$ cat src/rtl/boot_pkg.sv
// ============================================================================
// Module      : boot_pkg
// Description : Shared types and constants for the instruction-memory boot
//               loader (FSM states, word geometry, image field order).
//               BOOT_CHECKSUM_EN adds the checksum state.
// Revision    : 1.0 - initial release
// ============================================================================
`default_nettype none

package boot_pkg;

  localparam int BYTES_PER_WORD = 4;
  localparam int BYTE_CNT_W     = $clog2(BYTES_PER_WORD);

  typedef enum logic [2:0] {
    S_PC   = 3'd0,
    S_CNT  = 3'd1,
    S_LOAD = 3'd2,
`ifdef BOOT_CHECKSUM_EN
    S_CSUM = 3'd3,
`endif
    S_DONE = 3'd4,
    S_ERR  = 3'd5
  } state_e;

  // Fields are listed in the order they appear in the image stream.
  typedef enum logic [1:0] {
    FIELD_PC      = 2'd0,
    FIELD_COUNT   = 2'd1,
    FIELD_PAYLOAD = 2'd2,
    FIELD_CSUM    = 2'd3
  } field_e;

  function automatic logic isReceiving(input state_e s);
    return (s != S_DONE) && (s != S_ERR);
  endfunction

endpackage

`default_nettype wire

$ cat src/rtl/imem_boot_loader_if.sv
// ============================================================================
// Module      : imem_boot_loader_if
// Description : Byte-stream input, instruction-memory write port and core
//               control bundle of the boot loader.
// Revision    : 1.0 - initial release
// ============================================================================
`default_nettype none

interface imem_boot_loader_if #(
  parameter int IMEM_ADDR_W = 8
);
  logic [7:0]             RxData;
  logic                   RxValid;
  logic                   RxReady;
  logic                   ImemWrEn;
  logic [IMEM_ADDR_W-1:0] ImemAddr;
  logic [31:0]            ImemWrData;
  logic                   CoreReset_L;
  logic [31:0]            StartPC;
  logic                   Busy;
  logic                   Error;

  // Host / environment side: sources the image, observes everything else.
  modport master (
    output RxData, RxValid,
    input  RxReady, ImemWrEn, ImemAddr, ImemWrData, CoreReset_L, StartPC, Busy, Error
  );

  // Loader side.
  modport slave (
    input  RxData, RxValid,
    output RxReady, ImemWrEn, ImemAddr, ImemWrData, CoreReset_L, StartPC, Busy, Error
  );
endinterface

`default_nettype wire

$ cat src/rtl/byte_word_assembler.sv
// ============================================================================
// Module      : byte_word_assembler
// Description : Packs big-endian bytes into 32-bit words; word_valid pulses
//               combinationally with the byte that completes a word.
// Revision    : 1.0 - initial release
// ============================================================================
`default_nettype none

module byte_word_assembler
  import boot_pkg::*;
(
  input  wire         Clk,
  input  wire         Reset_L,
  input  wire         byteValid,
  input  wire  [7:0]  byteData,
  output logic        word_valid,
  output logic [31:0] word
);

  logic [BYTE_CNT_W-1:0] r_byteCnt;
  logic [23:0]           r_shift;

  // Counter wraps naturally from 3 to 0 as each word completes.
  always_ff @(posedge Clk or negedge Reset_L) begin
    if (!Reset_L) begin
      r_byteCnt <= '0;
      r_shift   <= '0;
    end else if (byteValid) begin
      r_byteCnt <= r_byteCnt + 1'b1;
      r_shift   <= {r_shift[15:0], byteData};
    end
  end

  assign word_valid = byteValid && (r_byteCnt == BYTE_CNT_W'(BYTES_PER_WORD - 1));
  assign word       = {r_shift, byteData};

endmodule

`default_nettype wire

$ cat src/rtl/imem_boot_loader.sv
// ============================================================================
// Module      : imem_boot_loader
// Description : Loads a byte-serial program image into instruction memory,
//               then releases the core. Define BOOT_CHECKSUM_EN for checksum.
// Revision    : 1.0 - initial release
// ============================================================================
`default_nettype none

module imem_boot_loader
  import boot_pkg::*;
#(
  parameter int IMEM_ADDR_W = 8
) (
  input wire                Clk,
  input wire                Reset_L,
  imem_boot_loader_if.slave bus
);

  localparam logic [32:0] MAX_WORDS = 33'(1) << IMEM_ADDR_W;
`ifdef BOOT_CHECKSUM_EN
  localparam state_e POST_LOAD = S_CSUM;
`else
  localparam state_e POST_LOAD = S_DONE;
`endif

  state_e                 r_state;
  state_e                 w_nextState;
  logic                   r_active;
  logic                   r_wrEn;
  logic [IMEM_ADDR_W-1:0] r_addr;
  logic [31:0]            r_wrData;
  logic                   r_coreRst_L;
  logic [31:0]            r_startPC;
  logic [IMEM_ADDR_W:0]   r_wordCnt;
  logic [IMEM_ADDR_W:0]   r_idx;
  logic                   w_accept;
  logic                   w_wordValid;
  logic [31:0]            w_word;
  logic                   w_lastWord;
  logic                   w_latchPC;
  logic                   w_latchN;
  logic                   w_loadWrite;
  logic                   w_error;
`ifdef BOOT_CHECKSUM_EN
  logic [31:0]            r_sum;
`endif

  assign w_accept   = bus.RxValid && r_active;
  assign w_lastWord = (r_idx == r_wordCnt - 1'b1);

  byte_word_assembler u_asm (
    .Clk        (Clk),
    .Reset_L    (Reset_L),
    .byteValid  (w_accept),
    .byteData   (bus.RxData),
    .word_valid (w_wordValid),
    .word       (w_word)
  );

  always_ff @(posedge Clk or negedge Reset_L) begin
    if (!Reset_L) r_state <= S_PC;
    else          r_state <= w_nextState;
  end

  always_comb begin
    w_nextState = r_state;
    case (r_state)
      S_PC: if (w_wordValid)
        w_nextState = (w_word[1:0] != 2'b00) ? S_ERR : S_CNT;
      S_CNT: if (w_wordValid) begin
        if ({1'b0, w_word} > MAX_WORDS) w_nextState = S_ERR;
        else if (w_word == 32'd0)       w_nextState = POST_LOAD;
        else                            w_nextState = S_LOAD;
      end
      S_LOAD: if (w_wordValid && w_lastWord) w_nextState = POST_LOAD;
`ifdef BOOT_CHECKSUM_EN
      S_CSUM: if (w_wordValid)
        w_nextState = (w_word == r_sum) ? S_DONE : S_ERR;
`endif
      default: w_nextState = r_state;
    endcase
  end

  always_comb begin
    w_latchPC   = 1'b0;
    w_latchN    = 1'b0;
    w_loadWrite = 1'b0;
    w_error     = 1'b0;
    case (r_state)
      S_PC:    w_latchPC   = w_wordValid;
      S_CNT:   w_latchN    = w_wordValid;
      S_LOAD:  w_loadWrite = w_wordValid;
      S_ERR:   w_error     = 1'b1;
      default: ;
    endcase
  end

  // Ready/busy follow the next state so they drop with the final field byte.
  always_ff @(posedge Clk or negedge Reset_L) begin
    if (!Reset_L) begin
      r_active    <= 1'b0;
      r_wrEn      <= 1'b0;
      r_addr      <= '0;
      r_wrData    <= '0;
      r_coreRst_L <= 1'b0;
      r_startPC   <= '0;
      r_wordCnt   <= '0;
      r_idx       <= '0;
    end else begin
      r_active    <= isReceiving(w_nextState);
      r_wrEn      <= w_loadWrite;
      r_coreRst_L <= (r_state == S_DONE);
      if (w_latchPC) r_startPC <= w_word;
      if (w_latchN)  r_wordCnt <= w_word[IMEM_ADDR_W:0];
      if (w_loadWrite) begin
        r_addr   <= r_startPC[IMEM_ADDR_W+1:2] + r_idx[IMEM_ADDR_W-1:0];
        r_wrData <= w_word;
        r_idx    <= r_idx + 1'b1;
      end
    end
  end

`ifdef BOOT_CHECKSUM_EN
  always_ff @(posedge Clk or negedge Reset_L) begin
    if (!Reset_L)         r_sum <= '0;
    else if (w_loadWrite) r_sum <= r_sum + w_word;
  end
`endif

  assign bus.RxReady     = r_active;
  assign bus.Busy        = r_active;
  assign bus.ImemWrEn    = r_wrEn;
  assign bus.ImemAddr    = r_addr;
  assign bus.ImemWrData  = r_wrData;
  assign bus.CoreReset_L = r_coreRst_L;
  assign bus.StartPC     = r_startPC;
  assign bus.Error       = w_error;

endmodule

`default_nettype wire

$ cat src/flat_wrapper.sv
// flat-port wrapper written by rule: the top's interface ports become plain ports
module imem_boot_loader_flat import boot_pkg::*;
#(
  parameter int IMEM_ADDR_W = 8
)
  (Clk, Reset_L, bus_RxData, bus_RxValid, bus_RxReady, bus_ImemWrEn, bus_ImemAddr, bus_ImemWrData, bus_CoreReset_L, bus_StartPC, bus_Busy, bus_Error);
  imem_boot_loader_if #(.IMEM_ADDR_W(IMEM_ADDR_W)) bus_i ();
  input wire Clk;
  input wire Reset_L;
  input wire logic [$bits(bus_i.RxData)-1:0] bus_RxData;
  input wire logic [$bits(bus_i.RxValid)-1:0] bus_RxValid;
  output wire logic [$bits(bus_i.RxReady)-1:0] bus_RxReady;
  output wire logic [$bits(bus_i.ImemWrEn)-1:0] bus_ImemWrEn;
  output wire logic [$bits(bus_i.ImemAddr)-1:0] bus_ImemAddr;
  output wire logic [$bits(bus_i.ImemWrData)-1:0] bus_ImemWrData;
  output wire logic [$bits(bus_i.CoreReset_L)-1:0] bus_CoreReset_L;
  output wire logic [$bits(bus_i.StartPC)-1:0] bus_StartPC;
  output wire logic [$bits(bus_i.Busy)-1:0] bus_Busy;
  output wire logic [$bits(bus_i.Error)-1:0] bus_Error;
  assign bus_i.RxData = bus_RxData;
  assign bus_i.RxValid = bus_RxValid;
  assign bus_RxReady = bus_i.RxReady;
  assign bus_ImemWrEn = bus_i.ImemWrEn;
  assign bus_ImemAddr = bus_i.ImemAddr;
  assign bus_ImemWrData = bus_i.ImemWrData;
  assign bus_CoreReset_L = bus_i.CoreReset_L;
  assign bus_StartPC = bus_i.StartPC;
  assign bus_Busy = bus_i.Busy;
  assign bus_Error = bus_i.Error;
  imem_boot_loader #(.IMEM_ADDR_W(IMEM_ADDR_W)) u_core (.Clk(Clk), .Reset_L(Reset_L), .bus(bus_i));
endmodule
$ cat config.mk
export PLATFORM = ihp-sg13g2
export DESIGN_NAME = imem_boot_loader_flat
export DESIGN_NICKNAME = d
export VERILOG_FILES = /design/src/rtl/boot_pkg.sv /design/src/rtl/imem_boot_loader_if.sv /design/src/rtl/byte_word_assembler.sv /design/src/rtl/imem_boot_loader.sv /design/src/flat_wrapper.sv
export SDC_FILE = /design/constraint.sdc
export NUM_CORES = 1
export LEC_CHECK = 0
export BUFFER_PORTS_ARGS = -buffer_cell sg13g2_buf_2
export CAP_MARGIN = 40
export CELL_PAD_IN_SITES_DETAIL_PLACEMENT = 1
export CELL_PAD_IN_SITES_GLOBAL_PLACEMENT = 1
export CORE_UTILIZATION = 47
export DETAILED_ROUTE_END_ITERATION = 10
export PLACE_DENSITY = 0.83
export SLEW_MARGIN = 20
export SYNTH_ARGS = -nofsm -noshare
export SYNTH_HDL_FRONTEND = slang
export SYNTH_SLANG_ARGS = --single-unit
$ cat constraint.sdc
create_clock -name Clk -period 1.4 [get_ports Clk]
set_input_delay 0.14 -clock Clk [delete_from_list [all_inputs] [get_ports Clk]]
set_output_delay 0.14 -clock Clk [all_outputs]
set_load 0.005 [all_outputs]
==> out/qor.tcl, run 1 <==
set qor(setup_ws_ns) -0.02214
set qor(min_path_type) {input port to register}
set qor(cp_common_cell) {sg13g2_buf_1}
set qor(leakagePower_nw) 522.3
set qor(portBuffers) 87
set qor(drc) 0
set qor(place_worst_setup_slack_ns) -0.01080
set qor(mappedNetlistArea_sq_um) 9736
set qor(setup_viol) 1
set qor(layout_fillers) 1140
set qor(hold_path_depth) 2
set qor(num_rows) 37
set qor(fin_setup_tns_ns) -0.02214
set qor(number_of_clock_sinks_seen_by_cts) 122
set qor(remaining_antenna_violation_count_after_routing) 0
set qor(grt_antenna_before_repair) 0
set qor(drt_iter0_drc) 197
set qor(holdPathEnd) {u_core.bus.ImemWrData[3]}
set qor(drt-wirelength-per-cell_um) 39.69
set qor(drt-vias-per-instance) 6.878
set qor(period_share_pct) 101.6
set qor(report.power.total_mw) 9.994
set qor(synth.lib_cells_used.distinct) 33
set qor(cp.buffers_inverters) 2
set qor(synth_sequential_area_ratio_pct) 61.39
set qor(critPathTopFamily) {simple AND/OR/NAND/NOR gates}
set qor(clk_pin_slew_ns) 0.03
set qor(cp_max_fo) 4
set qor(cts-htree-levels) 5
set qor(die_w_um) 178.9
set qor(area_overhead_vs_synth_pct) 27.86
set qor(fp.dieH_um) 178.9
set qor(synth-warning-count) 1
set qor(hold_start) {bus_RxData[3]}
set qor(critPathSlowestCell) {sg13g2_or4_1}
set qor(vias) 4072
set qor(hpwlAfterDp_um) 14190
set qor(syn_avg_cell_area_sq_um) 23.80
set qor(globalRouteTotalUtil_pct) 9.920
set qor(worst_ep_required_time_ns) 1.65
set qor(final_antenna_diode_count) 0
set qor(rsz_0062_raised_after_global_routing) {yes}
set qor(power-per-cell-area_nw_per_um2) 802.8
set qor(detail_route.first_pass.iterations) 4
set qor(mappedNetlistNets) 420
set qor(routabilityCongestion) 0.4948
set qor(drive_gt1_share_pct) 29.56
set qor(taps) 0
set qor(worstSetupEndpointType) {register}
set qor(capture_point_of_the_worst_reg_to_reg_path) {u_core.bus.Busy}
set qor(failed_checks) {fanout limit, setup timing}
set qor(timing_hold_violations_final) 0
set qor(setup.reg_to_reg.worst_slack_ns) -0.02
set qor(pins_over_their_fanout_limit) 1
set qor(dp_cells) 521
set qor(drv.max_cap_violation_count) 0
set qor(startpoint_type) {register}
set qor(synth.ff_latch_count) 122
set qor(routed_wl_um) 23500
set qor(boundaryPins) 88
set qor(outcome) {complete, but fails checks}
set qor(worst-r2r-cell-count) 8
set qor(peakVddDrop_v) 0.007990
set qor(timing.critical_path.cells) {or4_1 -> buf_1 -> xnor2_1 -> nand2_2 -> nor3_2 -> and4_2 -> buf_1 -> o21ai_1}
set qor(num_cts_buffers) 49
set qor(first_global_vias) 4316
set qor(placeableCoreArea_sq_um) 20070
set qor(fin_skew_ns) 0.01166
set qor(critical-path-max-stage-delay_ns) 0.28
set qor(path_class) {register to register}
set qor(report.final.slew_viol_count) 0
set qor(die-area_sq_um) 32010
set qor(final_cells) 592
set qor(syn_inst) 409
set qor(finalCriticalPeriod_ns) 1.422
set qor(crit-reg2reg-launch) {u_core.r_wordCnt[0]}
set qor(max_freq_mhz) 703.2
set qor(timing.max_slew.rel_slack_pct) 88.27
set qor(layout.core_utilization_pct) 62.02
set qor(critical_path_arrival_ns) 1.67
set qor(grt_max_degree) 17
set qor(clkLatencyLatePin_ns) 0.37
set qor(tightestPinTransition_ns) 0.2942
set qor(grt_pass1_wl_um) 34620
set qor(clock_tree_from_tritoncts) {built}
set qor(initial_utilization_pct) 48.50
set qor(clk_root_buffer_cell) {sg13g2_buf_8}
set qor(final_net_count) 599
set qor(grt-ovfl-total) 0
set qor(clk_path_buf_depth) 3
## power breakdown
part | total (mW) | switching, mW | internal [mW]
Sequential | 4.96 | 0.109 | 4.85
Clock | 4.81 | 1.41 | 3.39
Combinational | 0.231 | 0.124 | 0.106
## cells by family (layout without fill, tap and decap cells)
group	after synthesis	in the layout	share of synthesized area, %
flops	122	122	61.39
mux	97	97	18.08
simple gates	85	85	8.423
compound gates	36	36	3.689
buf+inv	36	219	3.504
xor+xnor	33	33	4.920
## how the worst max path moves through the flow
stage / slack (ns) / cells past startpoint / end / startpoint
floorplan: 0.22 / 7 / u_core.r_state[2] / u_core.r_wordCnt[1]
global placement: 0.09 / 5 / u_core.bus.ImemWrData[13] / u_core.bus.Busy
detailed placement: -0.01 / 5 / u_core.bus.ImemWrData[25] / u_core.bus.Busy
CTS: 0.02 / 6 / u_core.r_state[2] / u_core.r_wordCnt[2]
global route: -0.06 / 7 / u_core.r_state[2] / u_core.r_wordCnt[0]
finish: -0.02 / 8 / u_core.bus.Busy / u_core.r_wordCnt[0]
## placed cells by master (no fill, tap or decap), types with 2 or more instances in the layout
cell type               n
sg13g2_a221oi_1         2
sg13g2_or4_1            5
sg13g2_a21o_1           5
sg13g2_nand3_1          8
sg13g2_inv_1           15
sg13g2_a21oi_1          2
sg13g2_mux2_1          97
sg13g2_nand2_2          3
sg13g2_nor3_2           3
sg13g2_buf_16          16
sg13g2_o21ai_1         25
sg13g2_nor2_1           5
sg13g2_nor2_2           2
sg13g2_nand4_1          7
sg13g2_xnor2_1         28
sg13g2_and2_2           3
sg13g2_dfrbpq_1       116
sg13g2_xor2_1           5
sg13g2_buf_8           38
sg13g2_nand2_1         21
sg13g2_buf_4            2
sg13g2_buf_1           44
sg13g2_buf_2           99
sg13g2_dfrbpq_2         6
sg13g2_or3_1            3
sg13g2_nor4_1           7
sg13g2_and2_1           7
sg13g2_a22oi_1          2
sg13g2_dlygate4sd3_1    4
sg13g2_nor3_1           6
## area by class of cell
class / count / area [sq um] / share of cell area [%]
Inverter: 10 / 56.25 / 0.4518
Sequential cell: 122 / 5988 / 48.10
Multi-Input combinational cell: 251 / 3438 / 27.62
Clock inverter: 6 / 32.66 / 0.2624
Timing Repair Buffer: 154 / 1430 / 11.49
Clock buffer: 49 / 1504 / 12.08
## what timing repair did
item,CTS,global route
pin swaps,1,10
setup buffers,1,11
setup endpoints to repair,9,65
hold endpoints to repair,3,1
hold buffers,3,1
resized for setup,0,21
## routing by layer
layer,up-vias,wire (um),GRT usage (%)
Metal1,1899,-,-
Metal2,2040,13320,26.68
Metal3,131,9109,13.78
Metal4,2,1057,0.6895
Metal5,-,7,0
## per-stage QoR
stage / hold slack, ns / instance area [sq um]
5_1_grt: 0.006126 / 12450
3_3_place_gp: 0.2724 / 10680
4_1_cts: 0.003070 / 12270
6_report: 0.01930 / 12450
3_5_place_dp: 0.2785 / 10680
2_1_floorplan: 0.2356 / 9736
## cells in the mapped netlist, drive strengths merged
cell type / number / area, sq um
dfrbpq: 122 / 5977
mux2: 97 / 1760
xnor2: 28 / 406.4
buf: 26 / 284.9
o21ai: 25 / 226.8
nand2: 24 / 181.4
and2: 10 / 92.53
inv: 10 / 56.25
nor3: 9 / 96.16
nand3: 8 / 72.58
nand4: 7 / 76.20
nor2: 7 / 54.43
nor4: 7 / 76.20
a21o: 5 / 63.50
or4: 5 / 72.58
xor2: 5 / 72.58
or3: 3 / 38.10
a21oi: 2 / 18.14
a221oi: 2 / 29.03
a22oi: 2 / 21.70
and3: 1 / 12.70
and4: 1 / 14.52
nand2b: 1 / 14.52
nor2b: 1 / 9.072
or2: 1 / 9.072
## registers in the layout, summed over array words and instances (netlist names)
| signal | flops |
|---|---|
| u_core.r_state | 3 |
| u_core.u_asm.r_shift | 24 |
| u_core.bus.StartPC | 32 |
| u_core.r_wordCnt | 9 |
| u_core.bus.ImemWrData | 32 |
| u_core.bus.ImemWrEn | 1 |
| u_core.bus.Busy | 1 |
| u_core.r_idx | 9 |
| u_core.bus.ImemAddr | 8 |
| u_core.bus.CoreReset_L | 1 |
| u_core.u_asm.r_byteCnt | 2 |
(Power assumes the default switching activity.)
==> run 2: changes to the inputs <==
Settings changed: ABC_AREA set to 1, CORE_ASPECT_RATIO set to 1.5, CORE_UTILIZATION 47 to 45.
==> out/qor.tcl, run 2 <==
set qor(grt_antenna_before_repair) 0 ;# unchanged
set qor(critical_path_arrival_ns) 1.64 ;# was 1.67 ns
set qor(period_share_pct) 101.3 ;# was 101.6%
set qor(drv.max_cap_violation_count) 0 ;# unchanged
set qor(fp.dieH_um) 212.3 ;# was 178.9 um
set qor(syn_avg_cell_area_sq_um) 17.90 ;# was 23.80 sq um
set qor(fin_setup_tns_ns) -0.03236 ;# was -0.02214 ns
set qor(clk_pin_slew_ns) 0.02 ;# was 0.03 ns
set qor(synth_top_area_cell) {sg13g2_dfrbpq_1} ;# unchanged
set qor(hpwlAfterDp_um) 15860 ;# was 14190 um
set qor(crit-reg2reg-launch) {u_core.bus.Busy} ;# was u_core.r_wordCnt[0]
set qor(rsz_0062_raised_after_global_routing) {yes} ;# unchanged
set qor(post-route-cell-area_sq_um) 12380 ;# was 12450 sq um
set qor(synth-warning-count) 1 ;# unchanged
set qor(critical-path-max-stage-delay_ns) 0.19 ;# was 0.28 ns
set qor(multi_input_area_sq_um) 3057 ;# was 3438 sq um
set qor(num_rows) 46 ;# was 37
set qor(num_cts_buffers) 49 ;# unchanged
set qor(boundaryPins) 88 ;# unchanged
set qor(yosys.area.top_type_share_pct) 63.35 ;# was 61.39%
set qor(placeableCoreArea_sq_um) 20450 ;# was 20070 sq um
set qor(synth_ff_type) {sg13g2_dfrbpq_1} ;# unchanged
set qor(leakagePower_nw) 516.5 ;# was 522.3 nW
set qor(drt_iter0_drc) 282 ;# was 197
set qor(mappedNetlistArea_sq_um) 9435 ;# was 9736 sq um
set qor(dp_cells) 656 ;# was 521
set qor(timing_hold_violations_final) 0 ;# unchanged
set qor(max_freq_mhz) 705.1 ;# was 703.2 MHz
set qor(grt_max_degree) 17 ;# unchanged
set qor(clk_root_buffer_cell) {sg13g2_buf_8} ;# unchanged
set qor(cp_common_cell) {sg13g2_buf_1} ;# unchanged
set qor(cts-htree-levels) 5 ;# unchanged
set qor(synth.lib_cells_used.distinct) 25 ;# was 33
set qor(layout.core_utilization_pct) 60.54 ;# was 62.02%
set qor(outcome) {complete, but fails checks} ;# unchanged
set qor(vias) 4601 ;# was 4072
set qor(area_overhead_vs_synth_pct) 31.21 ;# was 27.86%
set qor(drc) 0 ;# unchanged
set qor(setup.reg_to_reg.worst_slack_ns) -0.02 ;# about the same
set qor(worst-r2r-cell-count) 11 ;# was 8
set qor(final_antenna_diode_count) 0 ;# unchanged
set qor(synth_sequential_area_ratio_pct) 63.35 ;# was 61.39%
set qor(syn_inst) 527 ;# was 409
set qor(die_w_um) 153.2 ;# was 178.9 um
set qor(globalRouteTotalUtil_pct) 9.678 ;# was 9.920%
set qor(area.sequential_sq_um) 5988 ;# unchanged
set qor(synth.ff_latch_count) 122 ;# unchanged
set qor(report.final.slew_viol_count) 0 ;# unchanged
set qor(grt-ovfl-total) 0 ;# unchanged
set qor(remaining_antenna_violation_count_after_routing) 0 ;# unchanged
set qor(setup_ws_ns) -0.01818 ;# was -0.02214 ns
set qor(grt_pass1_wl_um) 34620 ;# unchanged
set qor(peakVddDrop_v) 0.009122 ;# was 0.007990 V
set qor(clkLatencyLatePin_ns) 0.37 ;# about the same
set qor(final_cells) 726 ;# was 592
set qor(setup.worst_path.end) {u_core.u_asm.r_shift[6]} ;# was u_core.bus.Busy
set qor(tightestPinTransition_ns) 0.2692 ;# was 0.2942 ns
set qor(drt-vias-per-instance) 6.337 ;# was 6.878
set qor(power-per-cell-area_nw_per_um2) 771.0 ;# was 802.8 nW/um^2
set qor(worstSetupEndpointType) {register} ;# unchanged
set qor(mappedNetlistNets) 538 ;# was 420
set qor(timing.max_slew.rel_slack_pct) 89.27 ;# was 88.27%
set qor(final_cell_mix) {sg13g2_dfrbpq_1 (116), sg13g2_buf_2 (110), sg13g2_nor2_1 (84), sg13g2_a21oi_1 (81), sg13g2_buf_1 (53)} ;# was sg13g2_dfrbpq_1 (116), sg13g2_buf_2 (99), sg13g2_mux2_1 (97), sg13g2_buf_1 (44), sg13g2_buf_8 (38)
set qor(finalCriticalPeriod_ns) 1.418 ;# was 1.422 ns
set qor(critPathSlowestCell) {sg13g2_dfrbpq_2} ;# was sg13g2_or4_1
set qor(post-synth-top-count-cell) {sg13g2_dfrbpq_1} ;# unchanged
set qor(clock_tree_from_tritoncts) {built} ;# unchanged
set qor(detail_route.first_pass.iterations) 5 ;# was 4
set qor(drt-wirelength-per-cell_um) 33.71 ;# was 39.69 um
set qor(setup_viol) 3 ;# was 1
set qor(pins_over_their_fanout_limit) 1 ;# unchanged
set qor(capture_point_of_the_worst_reg_to_reg_path) {u_core.u_asm.r_shift[6]} ;# was u_core.bus.Busy
set qor(initial_utilization_pct) 46.14 ;# was 48.50%
set qor(place_area_sq_um) 10550 ;# was 10680 sq um
set qor(portBuffers) 87 ;# unchanged
set qor(cp_max_fo) 8 ;# was 4
set qor(timing.critical_path.cells) {nand2_2 -> buf_1 -> buf_1 -> buf_1 -> buf_1 -> buf_1 -> buf_4 -> buf_2 -> buf_2 -> nand2_1 -> o21ai_1} ;# was or4_1 -> buf_1 -> xnor2_1 -> nand2_2 -> nor3_2 -> and4_2 -> buf_1 -> o21ai_1
set qor(taps) 0 ;# unchanged
set qor(post_synth_most_frequent_cells) {sg13g2_dfrbpq_1 (122), sg13g2_nor2_1 (90), sg13g2_a21oi_1 (84), sg13g2_nand2_1 (54), sg13g2_inv_1 (44)} ;# was sg13g2_dfrbpq_1 (122), sg13g2_mux2_1 (97), sg13g2_xnor2_1 (28), sg13g2_o21ai_1 (25), sg13g2_nand2_1 (22)
set qor(first_global_vias) 4613 ;# was 4316
set qor(clk_path_buf_depth) 3 ;# unchanged
set qor(failed_checks) {fanout limit, setup timing} ;# unchanged
set qor(path_class) {register to register} ;# unchanged
set qor(drive_gt1_share_pct) 27.82 ;# was 29.56%
set qor(number_of_clock_sinks_seen_by_cts) 122 ;# unchanged
set qor(synth.top_cells.by_area) {sg13g2_dfrbpq_1 (63%), sg13g2_a21oi_1 (8.1%), sg13g2_nor2_1 (6.9%)} ;# was sg13g2_dfrbpq_1 (61%), sg13g2_mux2_1 (18%), sg13g2_xnor2_1 (4.2%)
set qor(layout_fillers) 1303 ;# was 1140
set qor(die-area_sq_um) 32540 ;# was 32010 sq um
set qor(fin_skew_ns) 0.01802 ;# was 0.01166 ns
set qor(worst_ep_required_time_ns) 1.62 ;# was 1.65 ns
set qor(min_path_type) {input port to asynchronous set/reset pin} ;# was input port to register
set qor(final_common_cell) {sg13g2_dfrbpq_1} ;# unchanged
set qor(startpoint_of_the_most_critical_setup_path) {u_core.bus.Busy} ;# was u_core.r_wordCnt[0]
set qor(routabilityCongestion) 0.5289 ;# was 0.4948
set qor(report.power.total_mw) 9.545 ;# was 9.994 mW
set qor(startpoint_type) {register} ;# unchanged
set qor(routed_wl_um) 24470 ;# was 23500 um
set qor(final_net_count) 733 ;# was 599
run 2: cell types whose count changed after synthesis, sizes merged, moves of 4 or more:
cell and delta:
or4 -5, nor2 +86, nand2 +31, nand2b +6
o21ai +5, inv +35, a21oi +82, a21o -4
and2 -9, mux2 -97
run 2: timing repair:
action / in CTS / in global routing
pin swaps: 6 / 11
gates resized for setup: 11 / 46
endpoints found under the hold margin: 1 / 0
setup buffers: 8 / 7
setup endpoints to repair: 39 / 82
hold buffers: 1 / 0
run 2: kinds of logic after synthesis:
logic type | share of synthesized area (%)
flip-flops | 63.35
AND/OR/NAND/NOR | 15.23
XOR/XNOR | 5.231
AO/OA/AOI/OAI | 11.10
buffers and inverters | 5.096
run 2: per-stage QoR:
stage          hold slack, ns  worst slack, ns
4_1_cts               0.02535         -0.04174
2_1_floorplan          0.2370         -0.07883
3_5_place_dp           0.2815         -0.05742
6_report              0.03854         -0.01818
3_3_place_gp           0.2717          0.04788
5_1_grt              0.009481          -0.1399
run 2: worst min path at each step:
stage,from,slack [ns],endpoint
floorplan,Reset_L,0.24,u_core.bus.Busy
global placement,u_core.r_state[0],0.27,u_core.bus.CoreReset_L
detailed placement,u_core.u_asm.r_shift[13],0.28,u_core.u_asm.r_shift[13]
CTS,Reset_L,0.03,u_core.u_asm.r_shift[0]
global route,Reset_L,0.009,u_core.u_asm.r_shift[3]
finish,Reset_L,0.04,u_core.u_asm.r_shift[3]
run 2: per-layer routing:
layer / wire length, um / track usage (%)
Metal2: 14740 / 28.77
Metal3: 8513 / 11.83
Metal4: 1194 / 0.2809
Metal5: 27 / 0
run 2: worst max-delay path: cells and delay by family (launching register included):
family | cells | cell delay, ns
buffers and inverters | 8 | 0.90
flip-flops | 1 | 0.19
AO/OA/AOI/OAI | 1 | 0.06
AND/OR/NAND/NOR | 2 | 0.12
run 2: where the power goes:
group          internal, mW  switching [mW]  total, mW
Clock                  3.39            1.36       4.75
Combinational        0.0223          0.0716     0.0940
Sequential             4.70               0       4.70
Total                  8.12            1.43       9.55
run 2: area by class of cell:
class                   instances  share of cell area [%]
clock buffers                  49                   12.15
clock inverters                 6                  0.2638
inverters                      45                   2.096
multi-input cells             331                   24.70
flip-flops and latches        122                   48.37
repair buffers                173                   12.43
==> run 3: changes to the inputs <==
Settings changed: ABC_CLOCK_PERIOD_IN_PS set to 1400, PLACE_DENSITY 0.83 to 0.8.
==> out/qor.tcl, run 3 (synthesis gave the netlist of run 2 again) <==
set qor(cp.buffers_inverters) 0 ;# was 8
set qor(die-area_sq_um) 32540 ;# unchanged
set qor(finalCriticalPeriod_ns) 1.550 ;# was 1.418 ns
set qor(remaining_antenna_violation_count_after_routing) 0 ;# unchanged
set qor(critical-path-max-stage-delay_ns) 0.31 ;# was 0.19 ns
set qor(hpwlAfterDp_um) 15750 ;# was 15860 um
set qor(min_path_type) {input port to register} ;# was input port to asynchronous set/reset pin
set qor(initial_utilization_pct) 46.14 ;# unchanged
set qor(critical_path_arrival_ns) 1.80 ;# was 1.64 ns
set qor(drc) 0 ;# unchanged
set qor(max_freq_mhz) 645.0 ;# was 705.1 MHz
set qor(path_class) {register to register} ;# unchanged
set qor(clkLatencyLatePin_ns) 0.37 ;# about the same
set qor(fp.dieH_um) 212.3 ;# unchanged
set qor(drv.max_cap_violation_count) 0 ;# unchanged
set qor(failed_checks) {fanout limit, setup timing} ;# unchanged
set qor(hold_start) {bus_RxData[4]}
set qor(tightestPinTransition_ns) 0.2992 ;# was 0.2692 ns
set qor(pins_over_their_fanout_limit) 1 ;# unchanged
set qor(die_w_um) 153.2 ;# unchanged
set qor(share_comb_of_total_power_pct) 0.9 ;# was 1.0%
set qor(num_cts_buffers) 49 ;# unchanged
set qor(boundaryPins) 88 ;# unchanged
set qor(outcome) {complete, but fails checks} ;# unchanged
set qor(drt-wirelength-per-cell_um) 31.89 ;# was 33.71 um
set qor(routabilityCongestion) 0.5008 ;# was 0.5289
set qor(setup_viol) 10 ;# was 3
set qor(worst_ep_required_time_ns) 1.65 ;# was 1.62 ns
set qor(report.final.slew_viol_count) 0 ;# unchanged
set qor(routed_wl_um) 23730 ;# was 24470 um
set qor(power-per-cell-area_nw_per_um2) 761.6 ;# was 771.0 nW/um^2
set qor(area_overhead_vs_synth_pct) 33.04 ;# was 31.21%
set qor(clk_pin_slew_ns) 0.03 ;# was 0.02 ns
set qor(taps) 0 ;# unchanged
set qor(report.power.total_mw) 9.559 ;# was 9.545 mW
set qor(final_common_cell) {sg13g2_dfrbpq_1} ;# unchanged
set qor(timing.critical_path.cells) {nor4_1 -> nand4_1 -> nor3_2 -> and2_1 -> o21ai_1 -> a21oi_1 -> nand2_1 -> nand2_1} ;# was nand2_2 -> buf_1 -> buf_1 -> buf_1 -> buf_1 -> buf_1 -> buf_4 -> buf_2 -> buf_2 -> nand2_1 -> o21ai_1
set qor(cp_max_fo) 3 ;# was 8
set qor(clock_tree_from_tritoncts) {built} ;# unchanged
set qor(critPathTopFamily) {simple AND/OR/NAND/NOR gates} ;# was buffers and inverters
set qor(leakagePower_nw) 511.2 ;# was 516.5 nW
set qor(cp_common_cell) {sg13g2_nand2_1} ;# was sg13g2_buf_1
set qor(timing.max_slew.rel_slack_pct) 88.07 ;# was 89.27%
set qor(final_antenna_diode_count) 0 ;# unchanged
set qor(portBuffers) 87 ;# unchanged
set qor(clk_path_buf_depth) 3 ;# unchanged
set qor(globalRouteTotalUtil_pct) 9.757 ;# was 9.678%
set qor(crit-reg2reg-launch) {u_core.u_asm.r_shift[16]} ;# was u_core.bus.Busy
set qor(clk_root_buffer_cell) {sg13g2_buf_8} ;# unchanged
set qor(period_share_pct) 110.7 ;# was 101.3%
set qor(timing_hold_violations_final) 0 ;# unchanged
set qor(grt-ovfl-total) 0 ;# unchanged
set qor(layout_fillers) 1290 ;# was 1303
set qor(worstSetupEndpointType) {register} ;# unchanged
set qor(vias) 4621 ;# was 4601
set qor(drt-vias-per-instance) 6.211 ;# was 6.337
set qor(drt_iter0_drc) 322 ;# was 282
set qor(grt_antenna_before_repair) 0 ;# unchanged
set qor(cts-htree-levels) 5 ;# unchanged
set qor(rsz_0062_raised_after_global_routing) {yes} ;# unchanged
set qor(clock_power_share_pct) 49.9 ;# was 49.8%
set qor(peakVddDrop_v) 0.01096 ;# was 0.009122 V
set qor(sequentialPowerShare_pct) 49.2 ;# was 49.3%
set qor(number_of_clock_sinks_seen_by_cts) 122 ;# unchanged
set qor(setup_ws_ns) -0.1504 ;# was -0.01818 ns
set qor(intPower_mw) 8.113 ;# was 8.116 mW
set qor(grt_max_degree) 17 ;# unchanged
set qor(place_worst_setup_slack_ns) -0.05309 ;# was -0.05742 ns
set qor(drive_gt1_share_pct) 25.13 ;# was 27.82%
set qor(startpoint_type) {register} ;# unchanged
set qor(critPathSlowestCell) {sg13g2_nand4_1} ;# was sg13g2_dfrbpq_2
set qor(first_global_vias) 4738 ;# was 4613
set qor(wl_metal4_um) 1155 ;# was 1194 um
set qor(num_rows) 46 ;# unchanged
set qor(placeableCoreArea_sq_um) 20450 ;# unchanged
set qor(startpoint_of_the_most_critical_setup_path) {u_core.u_asm.r_shift[16]} ;# was u_core.bus.Busy
set qor(whs_ns) 0.07221 ;# was 0.03854 ns
set qor(detail_route.first_pass.iterations) 4 ;# was 5
set qor(total_switching_power_mw) 1.446 ;# was 1.429 mW
set qor(fin_skew_ns) 0.01325 ;# was 0.01802 ns
set qor(final_cell_mix) {sg13g2_dfrbpq_1 (118), sg13g2_buf_2 (98), sg13g2_nor2_1 (86), sg13g2_a21oi_1 (82), sg13g2_buf_1 (78)} ;# was sg13g2_dfrbpq_1 (116), sg13g2_buf_2 (110), sg13g2_nor2_1 (84), sg13g2_a21oi_1 (81), sg13g2_buf_1 (53)
set qor(wl_metal2_um) 14010 ;# was 14740 um
set qor(final_net_count) 751 ;# was 733
set qor(grt_pass1_wl_um) 35240 ;# was 34620 um
set qor(wl_metal3_um) 8566 ;# was 8513 um
set qor(power.share.switching_pct) 15.12 ;# was 14.97%
run 3: cell count changes in the layout (fill, tap and decap cells not counted), moves of 2 or more:
cell / delta
sg13g2_nand2_2: -2
sg13g2_dfrbpq_2: -2
sg13g2_nor2_2: -2
sg13g2_nand2_1: +2
sg13g2_nor2_1: +2
sg13g2_buf_8: +6
sg13g2_buf_1: +25
sg13g2_buf_2: -12
sg13g2_dfrbpq_1: +2
run 3: worst paths after layout:
check                           cells past startpoint  slack (ns)                  endpoint
worst max-delay path                                8       -0.15           u_core.bus.Busy
worst min-delay path                                3        0.07       u_core.r_wordCnt[4]
worst max register to register                      8       -0.15           u_core.bus.Busy
worst min register to register                      2        0.29  u_core.u_asm.r_shift[21]
max in group asynchronous                           3        0.82    u_core.bus.ImemAddr[3]
min in group asynchronous                           2        0.16   u_core.u_asm.r_shift[0]
run 3: power groups by stage:
stage	registers [mW]	logic (mW)	clock network [mW]
3_5_place_dp	4.74	0.0871	0
4_1_cts	4.70	0.0901	4.76
6_report	4.70	0.0906	4.77
5_1_grt	4.70	0.0976	4.98
2_1_floorplan	4.74	0.00659	0
3_3_place_gp	4.74	0.0838	0
run 3: stage by stage:
stage | TNS (ns) | instance area [sq um] | util [%] | std cells
finish | -0.6450 | 12550 | 61.38 | 744
global route | -2.118 | 12550 | 61.38 | 744
CTS | -0.07760 | 12360 | 60.44 | 741
detailed placement | -0.1029 | 10640 | 52.02 | 664
global placement | 0 | 10640 | 52.02 | 664
floorplan | -0.1283 | 9439 | - | 527
run 3: repair_timing:
action,in CTS,in global routing
setup buffers,22,9
pin swaps,6,11
hold buffers,1,0
gates resized for setup,7,41
endpoints found under the setup margin,10,83
hold endpoints to repair,1,0
run 3: tightest hold or removal path: cells and delay by family:
| family | cells | cell delay, ns |
|---|---|---|
| buffers and inverters | 2 | 0.17 |
| AOI/OAI and AO/OA | 1 | 0.08 |
run 3: area by class of cell:
class	instances	area [sq um]	share of cell area (%)
clock buffers	49	1504	11.98
clock inverters	6	32.66	0.2602
inverters	45	254.0	2.024
multi-input cells	331	3039	24.21
flip-flops and latches	122	5984	47.67
repair buffers	191	1738	13.85
run 3: per-layer routing:
| metal | part of all wire (%) | GRT usage, % | up-vias |
|---|---|---|---|
| Metal2 | 59 | 28.16 | 2237 |
| Metal4 | 4.9 | 0.4214 | 0 |
| Metal1 | - | - | 2239 |
| Metal3 | 36 | 12.46 | 145 |
| Metal5 | 0 | 0 | - |
